<file path="src/rtl/flag_reg_pkg.sv">
// Shared constants and helpers for the status-line synchroniser / event latch.
package flag_reg_pkg;

    localparam int FLAG_MAX_WIDTH = 32;

    // Per-bit 0->1 transition from prev to cur, qualified by mask.
    // Falling edges are obtained by passing inverted prev/cur.
    function automatic logic [FLAG_MAX_WIDTH-1:0] edge_vec(
        input logic [FLAG_MAX_WIDTH-1:0] prev,
        input logic [FLAG_MAX_WIDTH-1:0] cur,
        input logic [FLAG_MAX_WIDTH-1:0] mask
    );
        return ~prev & cur & mask;
    endfunction

endpackage

</file>
<file path="src/rtl/flag_reg_sync_chain.sv">
// Single-bit multi-stage synchroniser. s[0] is the only flop that samples
// the asynchronous input; q_pre exposes the stage before q so the parent
// can form registered edge pulses that line up with q.
module sync_chain #(
    parameter int   STAGES   = 2,
    parameter logic INIT_BIT = 1'b0
) (
    input  logic clk,
    input  logic clr_n,
    input  logic d,
    output logic q,
    output logic q_pre
);

    if (STAGES < 2) begin : g_bad_stages
        $error("sync_chain: STAGES must be at least 2");
    end

    (* ASYNC_REG = "TRUE" *) logic [STAGES-1:0] s;

    // Shift the raw input through the chain; reset loads the channel's init level.
    always_ff @(posedge clk) begin
        if (!clr_n) begin
            s <= {STAGES{INIT_BIT}};
        end else begin
            s <= {s[STAGES-2:0], d};
        end
    end

    assign q     = s[STAGES-1];
    assign q_pre = s[STAGES-2];

endmodule

</file>
<file path="src/rtl/flag_reg_sync.sv">
// WIDTH-channel synchroniser with registered rise/fall pulses, sticky
// event flags (W1C, set dominates clear) and a registered interrupt.
module flag_reg_sync
    import flag_reg_pkg::*;
#(
    parameter int               WIDTH     = 8,
    parameter int               STAGES    = 2,
    parameter logic [WIDTH-1:0] INIT      = '0,
    parameter logic [WIDTH-1:0] RISE_MASK = '1,
    parameter logic [WIDTH-1:0] FALL_MASK = '0
) (
    input  logic             clk,
    input  logic             clr_n,
    input  logic [WIDTH-1:0] d,
    output logic [WIDTH-1:0] q,
    output logic [WIDTH-1:0] rise,
    output logic [WIDTH-1:0] fall,
    output logic [WIDTH-1:0] flag,
    input  logic [WIDTH-1:0] flag_set,
    input  logic [WIDTH-1:0] flag_clr,
    input  logic [WIDTH-1:0] irq_en,
    output logic             irq
);

    if (WIDTH < 1 || WIDTH > FLAG_MAX_WIDTH) begin : g_bad_width
        $error("flag_reg_sync: WIDTH must be in 1..32");
    end

    logic [WIDTH-1:0] q_pre;
    logic [WIDTH-1:0] rise_next;
    logic [WIDTH-1:0] fall_next;
    logic [WIDTH-1:0] ev;

    for (genvar i = 0; i < WIDTH; i++) begin : g_chan
        sync_chain #(
            .STAGES  (STAGES),
            .INIT_BIT(INIT[i])
        ) u_sync (
            .clk  (clk),
            .clr_n(clr_n),
            .d    (d[i]),
            .q    (q[i]),
            .q_pre(q_pre[i])
        );
    end

    // The stage feeding q already holds the next level, so comparing it with q
    // gives edges one cycle early; registering them aligns pulses with q.
    assign rise_next = q_pre & ~q;
    assign fall_next = ~q_pre & q;

    assign ev = WIDTH'(edge_vec(FLAG_MAX_WIDTH'(q), FLAG_MAX_WIDTH'(q_pre),
                                FLAG_MAX_WIDTH'(RISE_MASK)))
              | WIDTH'(edge_vec(FLAG_MAX_WIDTH'(~q), FLAG_MAX_WIDTH'(~q_pre),
                                FLAG_MAX_WIDTH'(FALL_MASK)));

    // Edge pulses, sticky flags (set/event wins over clear) and interrupt.
    always_ff @(posedge clk) begin
        if (!clr_n) begin
            rise <= '0;
            fall <= '0;
            flag <= '0;
            irq  <= 1'b0;
        end else begin
            rise <= rise_next;
            fall <= fall_next;
            flag <= (flag & ~flag_clr) | ev | flag_set;
            irq  <= |(flag & irq_en);
        end
    end

endmodule

</file>
<file path="config.mk">
export PLATFORM = ihp-sg13g2
export DESIGN_NAME = flag_reg_sync
export DESIGN_NICKNAME = d
export VERILOG_FILES = /design/src/rtl/flag_reg_pkg.sv /design/src/rtl/flag_reg_sync_chain.sv /design/src/rtl/flag_reg_sync.sv
export SDC_FILE = /design/constraint.sdc
export NUM_CORES = 1
export LEC_CHECK = 0
export BUFFER_PORTS_ARGS = -buffer_cell sg13g2_buf_2
export CAP_MARGIN = 30
export CELL_PAD_IN_SITES_DETAIL_PLACEMENT = 2
export CELL_PAD_IN_SITES_GLOBAL_PLACEMENT = 2
export CORE_MARGIN = 25
export CORE_UTILIZATION = 34
export DETAILED_ROUTE_END_ITERATION = 7
export PLACE_DENSITY_LB_ADDON = 0.1
export SYNTH_ARGS = -nofsm -noshare
export SYNTH_HDL_FRONTEND = slang
export SYNTH_HIERARCHICAL = 1
export SYNTH_SLANG_ARGS = --single-unit
export TNS_END_PERCENT = 30
</file>
<file path="constraint.sdc">
create_clock -name clk -period 1 [get_ports clk]
set_clock_uncertainty 0.15 [all_clocks]
set_input_delay 0 -clock clk [delete_from_list [all_inputs] [get_ports clk]]
set_output_delay 0 -clock clk [all_outputs]
set_load 0.01 [all_outputs]
</file>
==> impl_results.md, run 1 <==
* Status: finished with violations
* Failing checks: hold timing
* Number of remaining DRC errors at 0
* Min Hold Slack at -0.00170 ns
* TAP cells at 0
* Post-layout minimum cycle time at between 0.9 and 1 ns
* Post-Syn Area per Cell at between 20 and 25 sq um
* Worst setup EP type: flop
* Metal4 routed WL at around 43 um
* Max Fanout on Critical Path at 1
* CTS Buf Count at 9
* Arr. time, crit path at 0.91 ns
* Routed Metal3 length at 3.07 mm
* Yosys cell types at 12
* Unrepaired setup endpoints after global routing: no
* Crit-path cells: dlygate4sd3_1 > buf_2 > and2_1 > dlygate4sd3_1
* Synthesized area at roughly 0.0028 sq mm
* Sequential area share after synthesis at 0.722
* WS Path Type: input port to flop
* Layout cell share with drive strength beyond 1 at 0.258
* Hold Path Class: input port to flop
* Final WL at a little under 8 mm
* Port bufs at 66
* Max_cap viols at 0
* Final-report setup violation count at 0
* Total Negative Setup Slacks at 0 ns
* Maximum clock rate at approximately 1100 MHz
* Period Utilization, post-route at 0.949
* Post-CTS sizing at 0
* Clock transition at path regs at ~0.040 ns
* Multi-input gate area at 686 sq um
* Slowest cell on crit path: dlygate4sd3_1
* First-pass GRT wire length at approximately 12 mm
* Pins over their fanout limit at 0
* Synthesis Warnings at 11
* CTS tree: done
* Most frequent cell on the critical path: dlygate4sd3_1
* # clock sinks at 41
* Initial antenna violation count at 0
* Fillers at about 460
* Max Buffers Root-to-Sink at 2
* Seq cells post-synth at just over 40
* Gr usage total at 0.0560
* GP Congestion at about 0.57
* Power per cell area at roughly 750 mW/mm^2
* DRT iter0 DRCs at 52
* Startpoint types: input port
* Vias in the first global route at 1,455
* Ports at between 60 and 70
* Metal2 WL at around 4.7 mm
* CORE AREA at ~0.0078 sq mm
* Root buf cell: buf_4
* Die W at between 100 and 150 um
* Leak at between 200 and 250 nW
* Design Area, Final at 0.00450 sq mm
* Vias at between 1,000 and 1,500
* Largest net degree at the start of global routing at 9
* Post-DP HPWL at roughly 5.6 mm
* Worst endpoint required time at ~0.96 ns
* Peak VDD IR at a little under 7 mV
* Via density at about 4.5
* Reg area at 0.00201 sq mm
* Final layout net count at 320
* Placed inst area at 0.00365 sq mm
* # rows at 23
* Slew @ Worst Pin at ~0.15 ns
* Slowest Stage Delay on Critical Path at roughly 0.38 ns
* Area Overhead vs Synth at 61.7%
* Max Slew Vio Count at 0
* Post-route ant nets at 0
* Wire length per cell at 26.8 um
* Cells after synthesis at 130
* Final Hold Fails at 2
* Worst-Skew Late Latency at ~0.22 ns
* Die ar. at 0.0197 sq mm
* Drt pass-1 iters at 4
* Starting density of the core at 0.357
* Max_slew headroom at 0.940
* Total global routing overflow at 0
* Die height at roughly 140 um
* # diodes at 0
* H-tree depth at 3
critical path: cells and delay by family:
family                 cells  cell delay [ns]
buffers and inverters      3             0.83
and+or+nand+nor            1             0.07
flip-flops by register name, indices dropped and copies added (netlist names):
register         cells
g_chan.u_sync/s     16
fall                 8
flag                 8
rise                 8
irq                  1
worst paths after layout:
path | from | slack (ns) | endpoint | cells after the start
setup / recovery | d[1] | 0.05 | g_chan[1].u_sync/s[0] | 4
hold / removal | clr_n | -0.002 | fall[7] | 4
setup reg to reg | g_chan[7].u_sync/s[0] | 0.08 | g_chan[7].u_sync/s[1] | 2
hold reg to reg | g_chan[3].u_sync/s[0] | 0.11 | fall[3] | 1
logic make-up after synthesis:
group,synth area share
AO/OA/AOI/OAI,0.0156
AND/OR/NAND/NOR,0.231
other,0.0235
flip-flops,0.722
buffers and inverters,0.00848
through the flow:
| stage | hold slack, ns | power (mW) | util | instances | setup WS, ns |
|---|---|---|---|---|---|
| global placement | 0.00140 | 2.55 | 0.467 | 233 | 0.239 |
| finish | -0.00170 | 3.36 | 0.577 | 291 | 0.0506 |
| global route | 0.0297 | 3.50 | 0.577 | 291 | 0.0380 |
| CTS | 0.0112 | 3.39 | 0.577 | 291 | 0.0868 |
| detailed placement | 0.00209 | 2.56 | 0.467 | 233 | 0.224 |
| floorplan | -0.0641 | 2.43 | - | 162 | 0.275 |
layout make-up:
class	count	share of cell area
Tie cell	41	0.0661
Clock inverter	7	0.00846
Clock buffer	9	0.0290
Inverter	1	0.00121
Multi-Input combinational cell	77	0.152
Sequential cell	41	0.446
Timing Repair Buffer	115	0.297
repair_timing:
action                    in CTS  in global routing
hold endpoints to repair      27                  0
setup buffers                  0                  0
hold buffers                  42                  0
layer usage:
layer   GRT usage  part of all wire  up-vias
Metal5          0                 0        -
Metal4          0            0.0055        0
Metal3     0.0761              0.39        8
Metal2      0.158              0.60      574
Metal1          -                 -      720
layout by cell type (no fill, tap or decap), drive strengths merged:
| cell type | n |
|---|---|
| nor3 | 8 |
| nor2 | 7 |
| nand4 | 1 |
| nand2 | 7 |
| nor2b | 24 |
| a22oi | 4 |
| and3 | 1 |
| dfrbpq | 41 |
| buf | 82 |
| tiehi | 41 |
| dlygate4sd3 | 42 |
| inv | 8 |
| and2 | 25 |
power breakdown:
part | internal, mW | switching [mW] | total (mW)
Clock | 0.351 | 0.374 | 0.726
Combinational | 0.198 | 0.122 | 0.321
Sequential | 2.29 | 0.0279 | 2.32
cells in the mapped netlist (all sizes together):
cell type  count  area share
nor2           7       0.018
nor3           8       0.026
nand4          1      0.0039
buf            2      0.0065
and2          25       0.081
nand2          7       0.018
dfrbpq        41        0.72
inv            1      0.0020
and3           1      0.0046
tiehi          9       0.023
a22oi          4       0.016
nor2b         24       0.078
Note: power is estimated with default switching activity, not from simulation.
==> run 2: changes to the inputs <==
--- a/config.mk
+++ b/config.mk
@@ -7,12 +7,13 @@
 export LEC_CHECK = 0
 export BUFFER_PORTS_ARGS = -buffer_cell sg13g2_buf_2
 export CAP_MARGIN = 30
-export CELL_PAD_IN_SITES_DETAIL_PLACEMENT = 2
+export CELL_PAD_IN_SITES_DETAIL_PLACEMENT = 0
 export CELL_PAD_IN_SITES_GLOBAL_PLACEMENT = 2
 export CORE_MARGIN = 25
-export CORE_UTILIZATION = 34
+export CORE_UTILIZATION = 32
 export DETAILED_ROUTE_END_ITERATION = 7
 export PLACE_DENSITY_LB_ADDON = 0.1
+export REMOVE_ABC_BUFFERS = 1
 export SYNTH_ARGS = -nofsm -noshare
 export SYNTH_HDL_FRONTEND = slang
 export SYNTH_HIERARCHICAL = 1
==> constraint.sdc (replaced) <==
create_clock -name clk -period 0.95 [get_ports clk]
set_clock_uncertainty 0.15 [all_clocks]
set_input_delay 0 -clock clk [delete_from_list [all_inputs] [get_ports clk]]
set_output_delay 0 -clock clk [all_outputs]
set_load 0.01 [all_outputs]
==> run 2 against run 1 <==
  * The run still ends with hold timing unresolved
  * Wire length decreased by 19%
  * Sequential share of layout area unchanged
  * Worst setup slack got worse by 0.012 ns
  * Largest cell class unchanged
  * Largest power group unchanged
  * Highest routed layer is now Metal3
==> impl_results.md, run 2 (same netlist as run 1, synthesis figures left out) <==
* Total Negative Setup Slacks at 0 ns (unchanged)
* Drt pass-1 iters at 3 (-1)
* Layout cell share with drive strength beyond 1 at 0.258 (unchanged)
* Post-route ant nets at 0 (unchanged)
* Gr usage total at 0.0450 (-0.0110)
* Unrepaired setup endpoints after global routing: no
* DRT iter0 DRCs at 62 (+19%)
* # clock sinks at 41 (unchanged)
* Status: finished with violations
* Starting density of the core at 0.331 (-0.0255)
* Worst endpoint required time at 0.91 ns (-0.05 ns)
* Largest register FFs at 16 (unchanged)
* Ports at 67 (unchanged)
* Final Util at 0.536 (-0.0412)
* Final WL at 6.34 mm (-19%)
* Wire length per cell at 21.8 um (-19%)
* Die ar. at 0.0205 sq mm (+4.0%)
* Pre-CTS setup slack at 0.177 ns (-0.0467 ns)
* Vias at 1,197 (-8.1%)
* Pins over their fanout limit at 0 (unchanged)
* Max Fanout on Critical Path at 1 (unchanged)
* Die W at 143 um (+2.0%)
* Post-CTS sizing at 0 (unchanged)
* Max Slew Vio Count at 0 (unchanged)
* Final layout net count at 320 (unchanged)
* Setup WS post-layout at 0.0384 ns (-0.0122 ns)
* Worst-Skew Late Latency at 0.22 ns (about the same)
* Final-report setup violation count at 0 (unchanged)
* Most frequent cells in the layout: buf_2, dlygate4sd3_1, dfrbpq_1, tiehi, and2_1
* Port bufs at 66 (unchanged)
* Number of remaining DRC errors at 0 (unchanged)
* Period Utilization, post-route at 0.960
* Peak VDD IR at 4.45 mV (-34%)
* Power per cell area at 784 mW/mm^2 (+5.0%)
* Via density at 4.11 (-8.1%)
* Final Hold Fails at 5 (+3)
* GP Congestion at 0.512 (-10%)
* Root buf cell: buf_4
* CTS Buf Count at 9 (unchanged)
* Commonest non-fill, non-tap cell in the layout: buf_2
* Area Overhead vs Synth at 61.7% (unchanged)
* Total global routing overflow at 0 (unchanged)
* First-pass GRT wire length at 9.63 mm (-17%)
* Leak at 272 nW (+15%)
* H-tree depth at 3 (unchanged)
* Initial antenna violation count at 0 (unchanged)
* Vias in the first global route at 1,422 (-2.3%)
* Worst setup EP type: flop
* Die height at 143 um (+2.0%)
* CTS tree: done
* Largest net degree at the start of global routing at 9 (unchanged)
* Max_cap viols at 0 (unchanged)
* # Post-CTS Setup Buffers at 0 (unchanged)
* Slew @ Worst Pin at 0.148 ns (-0.00296 ns)
* Hold_buf cts at 42 (unchanged)
* Post-layout minimum cycle time at 0.912 ns
* Arr. time, crit path at 0.87 ns (-0.04 ns)
* Maximum clock rate at between 1000 and 1500 MHz
* Min Hold Slack at -0.00793 ns (-0.00622 ns)
* WS Path Type: input port to flop
* Largest Register: g_chan.u_sync/s
* CORE AREA at 0.00840 sq mm (+7.7%)
* Clock transition at path regs at 0.04 ns (about the same)
* # rows at 24 (+4.3%)
* Post-DP HPWL at 4.76 mm (-15%)
* Max_slew headroom at 0.941 (+0.00118)
* Startpoint types: input port
* TAP cells at 0 (unchanged)
* # diodes at 0 (unchanged)
* Max Buffers Root-to-Sink at 2 (unchanged)
* Failing checks: hold timing
* Hold Path Class: input port to flop
==> run 2: cell type report <==
class	count	area, sq um
fillers	486	3900
flip-flops and latches	41	2010
repair buffers	115	1340
multi-input cells	77	686
tie cells	41	298
clock buffers	9	131
clock inverters	7	38.1
inverters	1	5.44
==> run 2: worst paths after layout <==
check / from / endpoint / slack, ns / depth (start not counted)
setup reg to reg: flag[3] / irq / 0.19 / 3
hold reg to reg: g_chan[1].u_sync/s[0] / fall[1] / 0.11 / 1
hold / removal: clr_n / irq / -0.008 / 3
setup / recovery: d[7] / g_chan[7].u_sync/s[0] / 0.04 / 4
==> run 2: routing by layer <==
layer | track usage | vias up | wire length (um)
Metal5 | 0 | - | 0
Metal2 | 0.114 | 480 | 3610
Metal4 | 0 | 0 | 0
Metal3 | 0.0711 | 0 | 2730
Metal1 | - | 717 | -
==> run 2: power by group <==
group	switching (mW)	internal [mW]	total, mW
combinational	0.116	0.209	0.325
sequential	0.0258	2.41	2.44
clock	0.400	0.370	0.770
==> run 2: critical path: stages <==
cell and delay (ns):
dlygate4sd3_1 0.36, buf_2 0.08, and2_1 0.07, dlygate4sd3_1 0.37
==> run 2: per-stage QoR <==
| step | cell area (sq um) | cells | power, mW | hold slack (ns) |
|---|---|---|---|---|
| final | 4500 | 291 | 3.53 | -0.00793 |
| after global routing | 4500 | 291 | 3.68 | 0.0162 |
| after CTS | 4500 | 291 | 3.56 | 0.0127 |
| after detailed placement | 3650 | 233 | 2.69 | 0.000733 |
| after global placement | 3650 | 233 | 2.68 | 0.000392 |
| after floorplan | 3000 | 160 | 2.55 | -0.0641 |
